File: src/rtl/axil_reg_if_wr.sv
// AXI4-lite write slave that turns each AW/W pair into one register-port write.
// One transaction in flight; OKAY on register ack, SLVERR when the ack never comes.
module axil_reg_if_wr #(
  parameter int unsigned ADDR_WIDTH = 32,
  parameter int unsigned DATA_WIDTH = 32,
  parameter int unsigned STRB_WIDTH = DATA_WIDTH / 8,
  parameter int unsigned TIMEOUT    = 16
) (
  input  logic                  clk,
  input  logic                  rst,
  input  logic [ADDR_WIDTH-1:0] s_axil_awaddr,
  input  logic [2:0]            s_axil_awprot,
  input  logic                  s_axil_awvalid,
  output logic                  s_axil_awready,
  input  logic [DATA_WIDTH-1:0] s_axil_wdata,
  input  logic [STRB_WIDTH-1:0] s_axil_wstrb,
  input  logic                  s_axil_wvalid,
  output logic                  s_axil_wready,
  output logic [1:0]            s_axil_bresp,
  output logic                  s_axil_bvalid,
  input  logic                  s_axil_bready,
  output logic [ADDR_WIDTH-1:0] reg_wr_addr,
  output logic [DATA_WIDTH-1:0] reg_wr_data,
  output logic [STRB_WIDTH-1:0] reg_wr_strb,
  output logic                  reg_wr_en,
  input  logic                  reg_wr_ack
);

  localparam int unsigned LSB_BITS  = (STRB_WIDTH > 1) ? $clog2(STRB_WIDTH) : 0;
  localparam int unsigned CNT_WIDTH = (TIMEOUT > 0) ? $clog2(TIMEOUT + 1) : 1;
  localparam logic [ADDR_WIDTH-1:0] ADDR_MASK = ~ADDR_WIDTH'((64'd1 << LSB_BITS) - 64'd1);
  localparam logic [CNT_WIDTH-1:0]  CNT_LAST  = CNT_WIDTH'((TIMEOUT > 0) ? TIMEOUT - 1 : 0);
  localparam logic [1:0] RESP_OKAY   = 2'b00;
  localparam logic [1:0] RESP_SLVERR = 2'b10;

  typedef enum logic [1:0] {
    ST_IDLE  = 2'd0,
    ST_WRITE = 2'd1,
    ST_RESP  = 2'd2
  } state_t;

  state_t                  state_q, state_d;
  logic                    awready_q, awready_d;
  logic                    wready_q, wready_d;
  logic                    bvalid_q, bvalid_d;
  logic [1:0]              bresp_q, bresp_d;
  logic                    en_q, en_d;
  logic [ADDR_WIDTH-1:0]   addr_q, addr_d;
  logic [DATA_WIDTH-1:0]   data_q, data_d;
  logic [STRB_WIDTH-1:0]   strb_q, strb_d;
  logic [CNT_WIDTH-1:0]    cnt_q, cnt_d;
  logic                    aw_cap_q, aw_cap_d;
  logic                    w_cap_q, w_cap_d;
  logic                    aw_hs_c, w_hs_c;
  logic                    unused_prot_c;

  // Protection bits carry no meaning for a plain register port.
  assign unused_prot_c = ^s_axil_awprot;

  // Ready is only ever high while collecting, so these are the accepted beats.
  assign aw_hs_c = s_axil_awvalid && awready_q;
  assign w_hs_c  = s_axil_wvalid && wready_q;

  // State and output registers.
  always_ff @(posedge clk) begin
    if (rst) begin
      state_q   <= ST_IDLE;
      awready_q <= 1'b0;
      wready_q  <= 1'b0;
      bvalid_q  <= 1'b0;
      bresp_q   <= RESP_OKAY;
      en_q      <= 1'b0;
      addr_q    <= '0;
      data_q    <= '0;
      strb_q    <= '0;
      cnt_q     <= '0;
      aw_cap_q  <= 1'b0;
      w_cap_q   <= 1'b0;
    end else begin
      state_q   <= state_d;
      awready_q <= awready_d;
      wready_q  <= wready_d;
      bvalid_q  <= bvalid_d;
      bresp_q   <= bresp_d;
      en_q      <= en_d;
      addr_q    <= addr_d;
      data_q    <= data_d;
      strb_q    <= strb_d;
      cnt_q     <= cnt_d;
      aw_cap_q  <= aw_cap_d;
      w_cap_q   <= w_cap_d;
    end
  end

  // Next-state and next-output logic.
  always_comb begin
    state_d   = state_q;
    awready_d = awready_q;
    wready_d  = wready_q;
    bvalid_d  = bvalid_q;
    bresp_d   = bresp_q;
    en_d      = en_q;
    addr_d    = addr_q;
    data_d    = data_q;
    strb_d    = strb_q;
    cnt_d     = cnt_q;
    aw_cap_d  = aw_cap_q;
    w_cap_d   = w_cap_q;

    case (state_q)
      ST_IDLE: begin
        aw_cap_d = aw_cap_q | aw_hs_c;
        w_cap_d  = w_cap_q | w_hs_c;
        if (aw_hs_c) addr_d = s_axil_awaddr & ADDR_MASK;
        if (w_hs_c) begin
          data_d = s_axil_wdata;
          strb_d = s_axil_wstrb;
        end
        awready_d = !aw_cap_d;
        wready_d  = !w_cap_d;
        if (aw_cap_d && w_cap_d) begin
          awready_d = 1'b0;
          wready_d  = 1'b0;
          if (strb_d != '0) begin
            state_d = ST_WRITE;
            en_d    = 1'b1;
            cnt_d   = '0;
          end else begin
            // Nothing to write: answer straight away.
            state_d  = ST_RESP;
            bvalid_d = 1'b1;
            bresp_d  = RESP_OKAY;
          end
        end
      end
      ST_WRITE: begin
        if (reg_wr_ack) begin
          state_d  = ST_RESP;
          en_d     = 1'b0;
          bvalid_d = 1'b1;
          bresp_d  = RESP_OKAY;
        end else if ((TIMEOUT != 0) && (cnt_q == CNT_LAST)) begin
          state_d  = ST_RESP;
          en_d     = 1'b0;
          bvalid_d = 1'b1;
          bresp_d  = RESP_SLVERR;
        end else begin
          cnt_d = cnt_q + CNT_WIDTH'(1);
        end
      end
      ST_RESP: begin
        if (s_axil_bready) begin
          state_d   = ST_IDLE;
          bvalid_d  = 1'b0;
          aw_cap_d  = 1'b0;
          w_cap_d   = 1'b0;
          awready_d = 1'b1;
          wready_d  = 1'b1;
        end
      end
      default: begin
        state_d = ST_IDLE;
      end
    endcase
  end

  assign s_axil_awready = awready_q;
  assign s_axil_wready  = wready_q;
  assign s_axil_bvalid  = bvalid_q;
  assign s_axil_bresp   = bresp_q;
  assign reg_wr_en      = en_q;
  assign reg_wr_addr    = addr_q;
  assign reg_wr_data    = data_q;
  assign reg_wr_strb    = strb_q;

endmodule

File: config.mk
export PLATFORM = ihp-sg13g2
export DESIGN_NAME = axil_reg_if_wr
export DESIGN_NICKNAME = d
export VERILOG_FILES = /design/src/rtl/axil_reg_if_wr.sv
export SDC_FILE = /design/constraint.sdc
export NUM_CORES = 1
export LEC_CHECK = 0
export ABC_AREA = 0
export BUFFER_PORTS_ARGS = -buffer_cell sg13g2_buf_2
export CAP_MARGIN = 30
export CORE_UTILIZATION = 50
export CTS_CLUSTER_SIZE = 6
export DETAILED_ROUTE_END_ITERATION = 12
export PLACE_DENSITY_LB_ADDON = 0.12
export SETUP_SLACK_MARGIN = 0.4
export SYNTH_ARGS = -nofsm -noshare
export SYNTH_HDL_FRONTEND = slang
export SYNTH_SLANG_ARGS = --single-unit
File: constraint.sdc
create_clock -name clk -period 2.1 [get_ports clk]
set_input_delay 0.105 -clock clk [delete_from_list [all_inputs] [get_ports clk]]
set_output_delay 0.105 -clock clk [all_outputs]
set_load 0.03 [all_outputs]
Word-level counts from Yosys, hierarchy flattened. Index checks and enable logic that the tools add are counted.

$add $sub $neg: 1. Equality and inequality tests: 10. Muxes and demuxes: 35. Bitwise logic cells: 2. Reduce and logical (&&, ||, !) cells: 18.

Operators with widths (number): $mux W5 (4); $mux W2 (8); $mux W1 (12); $ne A2 B2 Y1 const B (6); $pmux W1 S2 (5); $pmux W5 S2 (1); $reduce_and A5 Y1 (2); $mux W4 (2); $reduce_and A4 Y1 (2); $pmux W2 S3 (1); $reduce_and A2 Y1 (3); $add A5 B1 Y5 const B (1); $eq A5 B4 Y1 const B (1); $pmux W2 S2 (1); $reduce_bool A2 Y1 (2); $reduce_bool A4 Y1 (1); $logic_and A1 B1 Y1 (3); $ne A3 B3 Y1 const B (1); $pmux W1 S3 (1); $reduce_and A3 Y1 (1); $reduce_bool A3 Y1 (1); $eq A2 B1 Y1 const B (1); $eq A2 B2 Y1 const B (1); $logic_not A1 Y1 (2); 2 further kinds (3).

Bits in registers: 81. Input bits: 77. Logic and storage cells: 78.

Longest topological paths before layout. Gate-level depths: netlist (run 1).

Depth in word-level cells: 7. Gate-level depth with buffers: 6. Depth with buffers taken out: 5.

Worst setup path after synthesis (run 1). OpenSTA, ideal clock, no wires.

Path type: register to register. Start: reg strb_q[3], in the netlist reg_wr_strb[3]. End: reg cnt_q[4]. Arrival: 0.853 ns. Slack: 1.120 ns. Stages on the path, launching flop included: 6. Buffers on the path: 0. Period minus slack after synthesis: 0.980 ns. Cell sequence: dfrbpq_1 > nor4_2 > nor3_1 > o21ai_1 > a21oi_1 > nor3_2.

Word-level cells in the longest chain between the ends: 5.

RTL lines: from (decl) (line 50) `logic [STRB_WIDTH-1:0] strb_q, strb_d;`; from (signal assigned) (line 88) `strb_q <= strb_d;`; $mux W4 (line 115) `if (w_hs_c) begin`; $mux W4 (line 110) `case (state_q)`; $reduce_bool A4 Y1 (line 124) `if (strb_d != '0) begin`; $ne A2 B2 Y1 (no line); $reduce_and A5 Y1 (no line); to (signal assigned) (line 89) `cnt_q <= cnt_d;`; to (decl) (line 51) `logic [CNT_WIDTH-1:0] cnt_q, cnt_d;`.

No other way between the ends. The select of a mux whose other input is x is not followed. A chain may end at the register's enable or synchronous reset.

Final worst setup path (run 1).
Start: reg state_q[0]. End: reg addr_q[4], in the netlist reg_wr_addr[4].

Word-level cells in the longest chain between the ends: 2.

RTL lines: from (decl) (line 42) `state_t state_q, state_d;`; from (signal assigned) (line 80) `state_q <= state_d;`; $logic_not A2 Y1 (line 110); $reduce_and A2 Y1 (no line); to (signal assigned) (line 86) `addr_q <= addr_d;`; to (decl) (line 48) `logic [ADDR_WIDTH-1:0] addr_q, addr_d;`.

No other way between the ends.

==> metrics, run 1 <==
status finished, violations left; failing checks fanout limit; Least-Margin Pin Slew 0.3108 ns; Worst Skew 0.003628 ns; Min Hold Slack 0.04124 ns; num ports 151; Core Area 12950 um2; DR WL/cell 22.29 um; Psw 1168 uW; Post-Syn Area 6590 um2; DR WL Metal3 5970 um; final net count 784; DRT iter0 DRCs 223; DRT antenna net count 0; GPL Wtd Cong 0.5678; Syn Inst Count 395; cts bufs inserted 17; sequential share of power 55.0%; clk root buf buf_4; drt total wl 15710 um; crit-path max FO 8; Setup violations, final 0; via count 3599; Die Y 149.8 um; Seq/Total Area, Yosys 59.47%; worst setup margin 0.6917 ns; PortBufs 142; CP startpoint kind register; crit share post-route 67.06%; Logic pwr share 24.1%; kind of critical path reg2reg; diode count 0; DRC viols 0; Sink Count 80; peak supply drop 6.742 mV; H-tree depth 4; P per Cell Area 461.2 nW/um2; initial antenna violation count 0; Clock Power Share 20.9%; total grt overflow 0; RSZ-0062 raised after global routing false; post-layout instance count excluding filler cells 705; DIE AREA 22440 um2; placed wire-length estimate 11430 um; GRT Util Overall 9.549%; Critical Path RT 2.30 ns; critical path data arrival time 1.61 ns; total power 4559 uW; row count 30; CP Capture Type register; Tapcells 0; Synth Register Bits 80; Syn Area/Cell 16.68 um2; Initial DRT Pass Iterations 4; Clock Latency Late Sink 0.33 ns; setup_tns 0 ns; DRT Metal2 WL 9139 um; Hold/Removal Path Class in2reg; Die Wd 149.8 um; pin count of the biggest net entering global routing 17; MaxCap Viol Count 0; Metal4 WL 602 um; post-synthesis cell type count 33; most frequent cells in the layout nand2_1, buf_2, dfrbpq_1, tiehi, a21oi_1; synth warn 1; DP Cell Count 622; Bufs on Longest Clock Path 2; Fin. Hold Viols 0; fmax 710.1 MHz; Slew headroom 87.60%; pre-CTS setup slack 0.7185 ns; P_leak 0.2614 uW; final-report max-slew violation count 0; Sw Share 25.62%; internal power 3391 uW; vias per cell 5.105; vias in the first global route 3617; Worst-path clk slew 0.03 ns; pins over their fanout limit 1; Synth-to-Final Area Change 50.00%; first-pass GRT wire length 23880 um; share of cells above drive strength 1 23.69%; Initial Utilization 50.87%; Tmin final 1.408 ns; CTS tree built
## metrics by stage
step                util, %  cell area [um2]
floorplan                 -             7178
global placement      64.96             8415
detailed placement    64.96             8415
CTS                   76.30             9885
global route          76.30             9885
finish                76.30             9885
## kinds of logic after synthesis
family,Yosys count,synth area share [%]
flip-flops,80,59.47
AND/OR/NAND/NOR,183,22.08
AO/OA/AOI/OAI,94,13.16
buffers and inverters,36,5.066
other,2,0.2203
## routing by layer
layer / GRT usage (%) / part of all wire, %
Metal5: 0 / 0
Metal3: 12.71 / 38
Metal4: 0.2481 / 3.8
Metal2: 26.94 / 58
## cell type report
cell class,instances,area [um2]
Sequential cell,80,3919
Clock buffer,17,391.9
Timing Repair Buffer,240,2605
Fill cell,574,3070
Tie cell,83,602.4
Inverter,8,43.55
Multi-Input combinational cell,277,2322
## registers in the layout, summed over array words and instances, names as in the netlist
signal,count
s_axil_wready,1
aw_cap_q,1
reg_wr_en,1
s_axil_bresp,1
state_q,2
reg_wr_addr,30
s_axil_bvalid,1
reg_wr_data,32
w_cap_q,1
s_axil_awready,1
cnt_q,5
reg_wr_strb,4
## worst max-delay path, stage by stage (launching register included)
cell and delay [ns]:
dfrbpq_1 0.24, nor2_1 0.21, and3_1 0.27, buf_1 0.19
buf_1 0.20, nand2_1 0.10, a21oi_1 0.07
## final timing paths
kind | startpoint | depth (start not counted) | slack (ns) | endpoint
worst min register to register | cnt_q[4] | 2 | 0.28 | cnt_q[4]
worst max-delay path | state_q[0] | 6 | 0.69 | reg_wr_addr[4]
worst max register to register | state_q[0] | 6 | 0.69 | reg_wr_addr[4]
worst min-delay path | s_axil_bready | 3 | 0.04 | state_q[1]
## synth_stat cells
library cell	count	area (um2)
nand3b_1	2	25.40
dfrbpq_1	80	3919
nor2_1	9	65.32
tiehi	1	7.258
tielo	1	7.258
o21ai_1	10	90.72
nand2b_2	1	14.52
a21o_1	1	12.70
or3_1	1	12.70
and3_1	1	12.70
nand2b_1	2	18.14
nand2_1	142	1031
buf_1	10	72.58
dlygate4sd2_1	1	14.52
nor4_2	2	43.55
nor3_2	1	16.33
inv_1	8	43.55
a22oi_1	3	32.55
and3_2	1	12.70
nor2_2	1	10.89
nor4_1	1	10.89
and2_1	2	18.14
nand4_1	1	10.89
a221oi_1	1	14.52
buf_2	13	117.9
nand3_1	9	81.65
buf_8	3	70.76
buf_4	1	14.52
or2_1	3	27.22
nor3_1	2	18.14
or4_1	1	14.52
or2_2	1	10.89
a21oi_1	79	716.7
## power groups by stage
| stage | combinational, uW | clock [uW] | sequential (uW) |
|---|---|---|---|
| 6_report | 1100 | 951 | 2510 |
| 5_1_grt | 1200 | 1030 | 2530 |
| 4_1_cts | 1090 | 975 | 2510 |
| 3_5_place_dp | 1010 | 0 | 2530 |
| 3_3_place_gp | 995 | 0 | 2520 |
| 2_1_floorplan | 505 | 0 | 2700 |
## what timing repair did
action                                 CTS  global route
gates resized for setup                  0             0
setup buffers                            0             0
setup endpoints to repair                0             0
endpoints found under the hold margin   66             0
hold buffers                            66             0
Power figures use the tool's default switching activity.
==> inputs of run 2 (changes only) <==
clock period = 1.4 ns   (was 2.1 ns; I/O delays follow)
==> run 2 against run 1 <==
Effect of this change:
- the flow still finishes with violations (fanout limit)
- sequential share of layout area is 3.2 points lower
- critical path depth is 1 lower
- power is 66% higher
- worst hold slack worse by 0.012 ns
- clock skew is 0.00051 ns higher
- register-to-register slack worse by 0.30 ns
- global-route usage is 0.33 points higher
- design area is 9.1% higher
- cell count is 4.0% higher
- first-iteration DRC count is 4.0% higher
- non-clock buffer count is 28 higher
- maximum frequency is 40% higher
- largest cell class unchanged
==> metrics, run 2 (same netlist as run 1, synthesis figures left out) <==
status finished, violations left (unchanged); failing checks fanout limit (unchanged); Core Area 12950 um2 (unchanged); DR WL/cell 22.78 um (was 22.29 um); share of cells above drive strength 1 34.65% (was 23.69%); kind of critical path reg2reg (unchanged); GRT Util Overall 9.883% (was 9.549%); drt total wl 16700 um (was 15710 um); DRT antenna net count 0 (unchanged); P_leak 0.2388 uW (was 0.2614 uW); hold path depth 4 (was 3); crit-path max FO 7 (was 8); num ports 151 (unchanged); first-pass GRT wire length 24800 um (was 23880 um); Die Y 149.8 um (unchanged); PortBufs 142 (unchanged); Setup violations, final 0 (unchanged); peak supply drop 11.23 mV (was 6.742 mV); final-report max-slew violation count 0 (unchanged); Slew headroom 91.96% (was 87.60%); Fin. Hold Viols 0 (unchanged); initial antenna violation count 0 (unchanged); Tmin final 1.007 ns (was 1.408 ns); design area 10790 um2 (was 9885 um2); Hold/Removal Path Class in2reg (unchanged); max reg flops 32 (unchanged); final net count 812 (was 784); worst-case reg-to-reg path depth 5 (was 6); placed wire-length estimate 11360 um (was 11430 um); Initial Utilization 50.87% (unchanged); dpl cell area 8466 um2 (was 8415 um2); Sink Count 80 (unchanged); FF-to-FF End reg_wr_addr[13] (was reg_wr_addr[4]); Worst R2R Start state_q[1] (was state_q[0]); via count 3754 (was 3599); crit share post-route 71.92% (was 67.06%); total grt overflow 0 (unchanged); Worst Skew 0.004133 ns (was 0.003628 ns); Initial DRT Pass Iterations 4 (unchanged); Metal4 WL 666 um (was 602 um); CP Cell Sequence nor2_2 > and3_2 > buf_2 > nand2_1 > a21oi_2 (was nor2_1 > and3_1 > buf_1 > buf_1 > nand2_1 > a21oi_1); GPL Wtd Cong 0.5756 (was 0.5678); P per Cell Area 700.6 nW/um2 (was 461.2 nW/um2); setup_tns 0 ns (unchanged); DIE AREA 22440 um2 (unchanged); pre-CTS setup slack 0.1872 ns (was 0.7185 ns); clk root buf buf_4 (unchanged); RSZ-0062 raised after global routing true (was false); vias per cell 5.121 (was 5.105); pins over their fanout limit 1 (unchanged); cts bufs inserted 17 (unchanged); CP max stage delay 0.27 ns (about the same); pin count of the biggest net entering global routing 17 (unchanged); DRT iter0 DRCs 232 (was 223); Tapcells 0 (unchanged); Min-Delay Startpoint reg_wr_ack (was s_axil_bready); most frequent cells in the layout buf_2, nand2_1, tiehi (was nand2_1, buf_2, dfrbpq_1, tiehi, a21oi_1); Worst-path clk slew 0.03 ns (about the same); Die Wd 149.8 um (unchanged); Bufs on Longest Clock Path 2 (unchanged); Clock Latency Late Sink 0.33 ns (about the same); row count 30 (unchanged); MaxCap Viol Count 0 (unchanged); DRT Metal2 WL 9643 um (was 9139 um); CP bufs+invs 1 (was 2); Critical Path RT 1.60 ns (was 2.30 ns); commonest non-fill, non-tap cell in the layout buf_2; DR WL Metal3 6388 um (was 5970 um); CTS tree built (unchanged); CP top delay family simple AND/OR/NAND/NOR gates (unchanged); vias in the first global route 3762 (was 3617); Least-Margin Pin Slew 0.2015 ns (was 0.3108 ns); CP Capture Type register (unchanged); critical path data arrival time 1.21 ns (was 1.61 ns); H-tree depth 4 (unchanged); DRC viols 0 (unchanged); CP max stage cell and3_2 (was and3_1); Reg2Reg Setup Slack 0.39 ns (was 0.69 ns); Hold Path Sink s_axil_bresp[1] (was state_q[1]); worst setup path start state_q[1] (was state_q[0]); diode count 0 (unchanged); Synth-to-Final Area Change 63.71% (was 50.00%); fmax 993.2 MHz (was 710.1 MHz); CP startpoint kind register (unchanged); worst setup margin 0.3931 ns (was 0.6917 ns)
==> run 2: cell count changes in the layout (fill, tap and decap cells not counted), moves of 17 or more <==
cell and delta:
nand2_1 -30, a21oi_1 -17, nand2_2 +30, buf_8 +19
a21oi_2 +17
==> run 2: per-stage QoR <==
step | utilization, % | hold WS, ns | cells | power (uW)
final | 83.28 | 0.02950 | 733 | 7559
after CTS | 78.01 | 0.01951 | 722 | 7004
after global routing | 83.28 | 0.02075 | 733 | 7876
after global placement | 65.35 | 0.2407 | 626 | 5305
after floorplan | - | 0.1721 | 476 | 4812
after detailed placement | 65.35 | 0.2435 | 626 | 5347
==> run 2: report_power, final <==
group | internal, uW | total (uW) | switching [uW]
registers | 3620 | 3780 | 160
logic | 1120 | 2340 | 1220
clock network | 860 | 1440 | 583
==> run 2: metal layers <==
metal | GRT usage, % | part of all wire [%] | vias up
Metal1 | - | - | 1961
Metal2 | 26.96 | 58 | 1674
Metal3 | 13.86 | 38 | 117
Metal4 | 0.2688 | 4.0 | 2
Metal5 | 0 | 0.012 | -
==> run 2: how the worst max path moves through the flow <==
stage,depth (start not counted),end
after floorplan,5,cnt_q[4]
after global placement,6,reg_wr_data[9]
after detailed placement,5,reg_wr_addr[27]
after CTS,6,reg_wr_data[8]
after global routing,6,s_axil_bvalid
final,5,reg_wr_addr[13]
==> run 2: final cells by class <==
type                    count  area, um2
clock buffers              17      391.9
fillers                   456       2166
inverters                   8      43.55
multi-input cells         277       2538
flip-flops and latches     80       3932
tie cells                  83      602.4
repair buffers            268       3280
==> run 2: worst min-delay path: cells and delay by family <==
family,cells,cell delay (ns)
AO/OA/AOI/OAI,2,0.14
buffers and inverters,1,0.06
AND/OR/NAND/NOR,1,0.05
==> run 2: repair_timing <==
action | 4_1_cts | 5_1_grt
endpoints found under the hold margin | 70 | 0
resized for setup | 9 | 97
setup endpoints to repair | 75 | 77
pin swaps | 6 | 37
setup buffers | 11 | 11
hold buffers | 68 | 0
==> inputs of run 3 (changes only) <==
clock period = 1 ns   (was 1.4 ns; I/O delays follow)
==> run 3 against run 2 <==
Effect of this change:
- the flow now stops in clock tree synthesis
- synthesized area stayed put
- synthesized cell count stayed put
==> metrics, run 3 <==
num ports 151 (unchanged); hold bufs inserted after CTS 68 (unchanged); row count 30 (unchanged); dpl cell area 9085 um2 (was 8466 um2); Die Y 149.8 um (unchanged); status aborted with a tool error (was finished, violations left); pre-CTS setup slack -0.01732 ns (was 0.1872 ns); CTS resizes 309 (was 9); share of the synthesized area in the top cell type 59.47% (unchanged); Synth area leaders dfrbpq_1, nand2_1, a21oi_1, buf_2, o21ai_1 (unchanged); Err [ERROR DPL-0038] Utilization greater than 100%, impossible to legalize; Syn Area/Cell 16.68 um2 (unchanged); Synth area leader dfrbpq_1 (unchanged); placed wire-length estimate 12000 um (was 11360 um); top-count cell post-synth nand2_1 (unchanged); last stage reached clock tree synthesis; Initial Utilization 50.87% (unchanged); clk root buf buf_4 (unchanged); Synth Register Bits 80 (unchanged); PortBufs 142 (unchanged); Die Wd 149.8 um (unchanged); Bufs on Longest Clock Path 2 (unchanged); prevailing post-synth register cell dfrbpq_1 (unchanged); Syn Inst Count 395 (unchanged); GPL Wtd Cong 0.5581 (was 0.5756); Seq/Total Area, Yosys 59.47% (unchanged); Post-CTS Setup Inserts 56 (was 11); DP Cell Count 645 (was 626); Synth top cells by count nand2_1, dfrbpq_1, a21oi_1, buf_2 (unchanged); H-tree depth 4 (unchanged); cts bufs inserted 17 (unchanged); Post-Syn Area 6590 um2 (unchanged); synth warn 1 (unchanged); post-synthesis cell type count 33 (unchanged); Sink Count 80 (unchanged)
## run 3: per-stage QoR
step,setup TNS (ns),hold WS (ns)
3_3_place_gp,0,0.2225
3_5_place_dp,-0.01924,0.2246
2_1_floorplan,0,0.1489
## run 3: cells by family after synthesis
kind of cell / share of synthesized area, %
simple gates: 22.08
flops: 59.47
buf+inv: 5.066
compound gates: 13.16
other cells: 0.2203
==> inputs of run 4 (changes only) <==
CORE_UTILIZATION = 35   (was 50)
CTS_CLUSTER_SIZE = not set   (was 6)
PLACE_DENSITY_LB_ADDON = 0.15   (was 0.12)
SETUP_SLACK_MARGIN = not set   (was 0.4)
==> run 4 against run 3 <==
Effect of this change:
- the flow now finishes, with violations (fanout limit)
==> metrics, run 4 (same netlist as run 1, synthesis figures left out) <==
Sw Share 25.32%; Fin. Hold Viols 0; RSZ-0062 raised after global routing true; DR WL Metal3 6451 um; Tmin final 0.9575 ns; Clock Latency Late Sink 0.33 ns; Reg2Reg Setup Slack 0.05 ns; Crit path depth 8; Tapcells 0; status finished, violations left (was aborted with a tool error); Synth-to-Final Area Change 56.91%; failing checks fanout limit; crit-path max FO 6; CP Cell Sequence dlygate4sd3_1 > buf_2 > nor4_2 > nor2_1 > o21ai_1 > buf_4 > nand3_1 > a21oi_1; share of cells above drive strength 1 27.31%; worst setup path start s_axil_wstrb[2]; worst-case reg-to-reg path depth 5; PortBufs 142 (unchanged); Initial DRT Pass Iterations 4; Die Wd 172.2 um (was 149.8 um); GPL Wtd Cong 0.5544 (was 0.5581); Min Hold Slack 0.07654 ns; CP max stage cell dlygate4sd3_1; Bufs on Longest Clock Path 2 (unchanged); Clock Power Share 20.1%; Core Area 18100 um2; Logic pwr share 27.3%; Slew headroom 92.70%; Worst Skew 0.002763 ns; initial antenna violation count 0; kind of critical path in2reg; hold path depth 5; Reg area 3926 um2; vias in the first global route 3766; crit share post-route 95.75%; cts bufs inserted 17 (unchanged); critical path data arrival time 1.16 ns; via count 3594; Worst setup endpoint cnt_q[0]; DIE AREA 29660 um2; DP Cell Count 645 (unchanged); footprint of the multi-input gates 2342 um2; Die Y 172.2 um (was 149.8 um); num ports 151 (unchanged); peak supply drop 10.88 mV; Metal4 WL 258 um; pin count of the biggest net entering global routing 17; Setup violations, final 0; Worst-path clk slew 0.03 ns; diode count 0; placed wire-length estimate 12030 um (was 12000 um); DRT antenna net count 0; Hold/Removal Path Class in2reg; CP max stage delay 0.36 ns; final net count 815; commonest non-fill, non-tap cell in the layout buf_2; MaxCap Viol Count 0; FF-to-FF End s_axil_bvalid; clk root buf buf_4 (unchanged); Sink Count 80 (unchanged); H-tree depth 4 (unchanged); Psw 2520 uW; CP top delay family buffers and inverters; post-layout instance count excluding filler cells 736; Worst R2R Start reg_wr_strb[3]; row count 35 (was 30); pins over their fanout limit 1; max reg flops 32; CP Capture Type register; vias per cell 4.883; filler cell count 1001; final-report max-slew violation count 0; CP bufs+invs 3; DRT Metal2 WL 9071 um; DRT iter0 DRCs 90; sequential share of power 52.7%; P per Cell Area 962.5 nW/um2; internal power 7432 uW; CTS tree built; DR WL/cell 21.44 um; DRC viols 0; P_leak 0.5533 uW; Least-Margin Pin Slew 0.1830 ns; Initial Utilization 36.41% (was 50.87%); first-pass GRT wire length 24120 um; GRT Util Overall 7.236%; CP startpoint kind primary input; fmax 1044 MHz; total grt overflow 0; drt total wl 15780 um; Critical Path RT 1.20 ns; most frequent cells in the layout buf_2, nand2_1, tiehi
-- run 4: timing repair --
item / 4_1_cts / 5_1_grt
setup endpoints to repair: 27 / 53
hold endpoints to repair: 73 / 0
gates resized for setup: 3 / 19
pin swaps: 1 / 12
setup buffers: 2 / 2
hold buffers: 70 / 0
-- run 4: worst min-delay path by stage --
| stage | from | end |
|---|---|---|
| 2_1_floorplan | s_axil_awaddr[19] | reg_wr_addr[19] |
| 3_3_place_gp | s_axil_wdata[2] | reg_wr_data[2] |
| 3_5_place_dp | s_axil_wdata[25] | reg_wr_data[25] |
| 4_1_cts | s_axil_wvalid | w_cap_q |
| 5_1_grt | s_axil_wvalid | w_cap_q |
| 6_report | s_axil_wvalid | w_cap_q |
-- run 4: power by group through the flow --
stage | registers, uW | clock network (uW) | logic, uW
after global placement | 5260 | 0 | 2380
final | 5240 | 2000 | 2710
after global routing | 5280 | 2200 | 2950
after detailed placement | 5270 | 0 | 2390
after CTS | 5230 | 2090 | 2600
after floorplan | 5680 | 0 | 1060
-- run 4: metal layers --
metal / share of wire [%] / track usage (%) / vias to the layer above
Metal5: 0 / 0 / -
Metal4: 1.6 / 0 / 0
Metal3: 41 / 10.89 / 51
Metal2: 57 / 18.91 / 1581
Metal1: - / - / 1962
-- run 4: cell type report --
cell class,instances,share of cell area [%]
Timing Repair Buffer,271,29.34
Sequential cell,80,37.97
Inverter,8,0.4211
Clock buffer,17,3.790
Tie cell,83,5.826
Multi-Input combinational cell,277,22.65
-- run 4: tightest hold or removal path, stage by stage --
cell and delay, ns:
buf_2 0.07, nand2_2 0.06, o21ai_1 0.06, a22oi_1 0.08
nor2_1 0.04
-- run 4: per-stage QoR --
step	utilization (%)	power [uW]	TNS (ns)	setup slack, ns	instance area (um2)
finish	57.13	9952	0	0.04252	10340
detailed placement	48.00	7666	-0.2366	-0.03362	8687
CTS	56.63	9917	0	0.02050	10250
floorplan	-	6736	0	0.01976	7178
global placement	48.00	7634	-0.09082	-0.01331	8687
global route	57.13	10430	-0.02449	-0.01485	10340
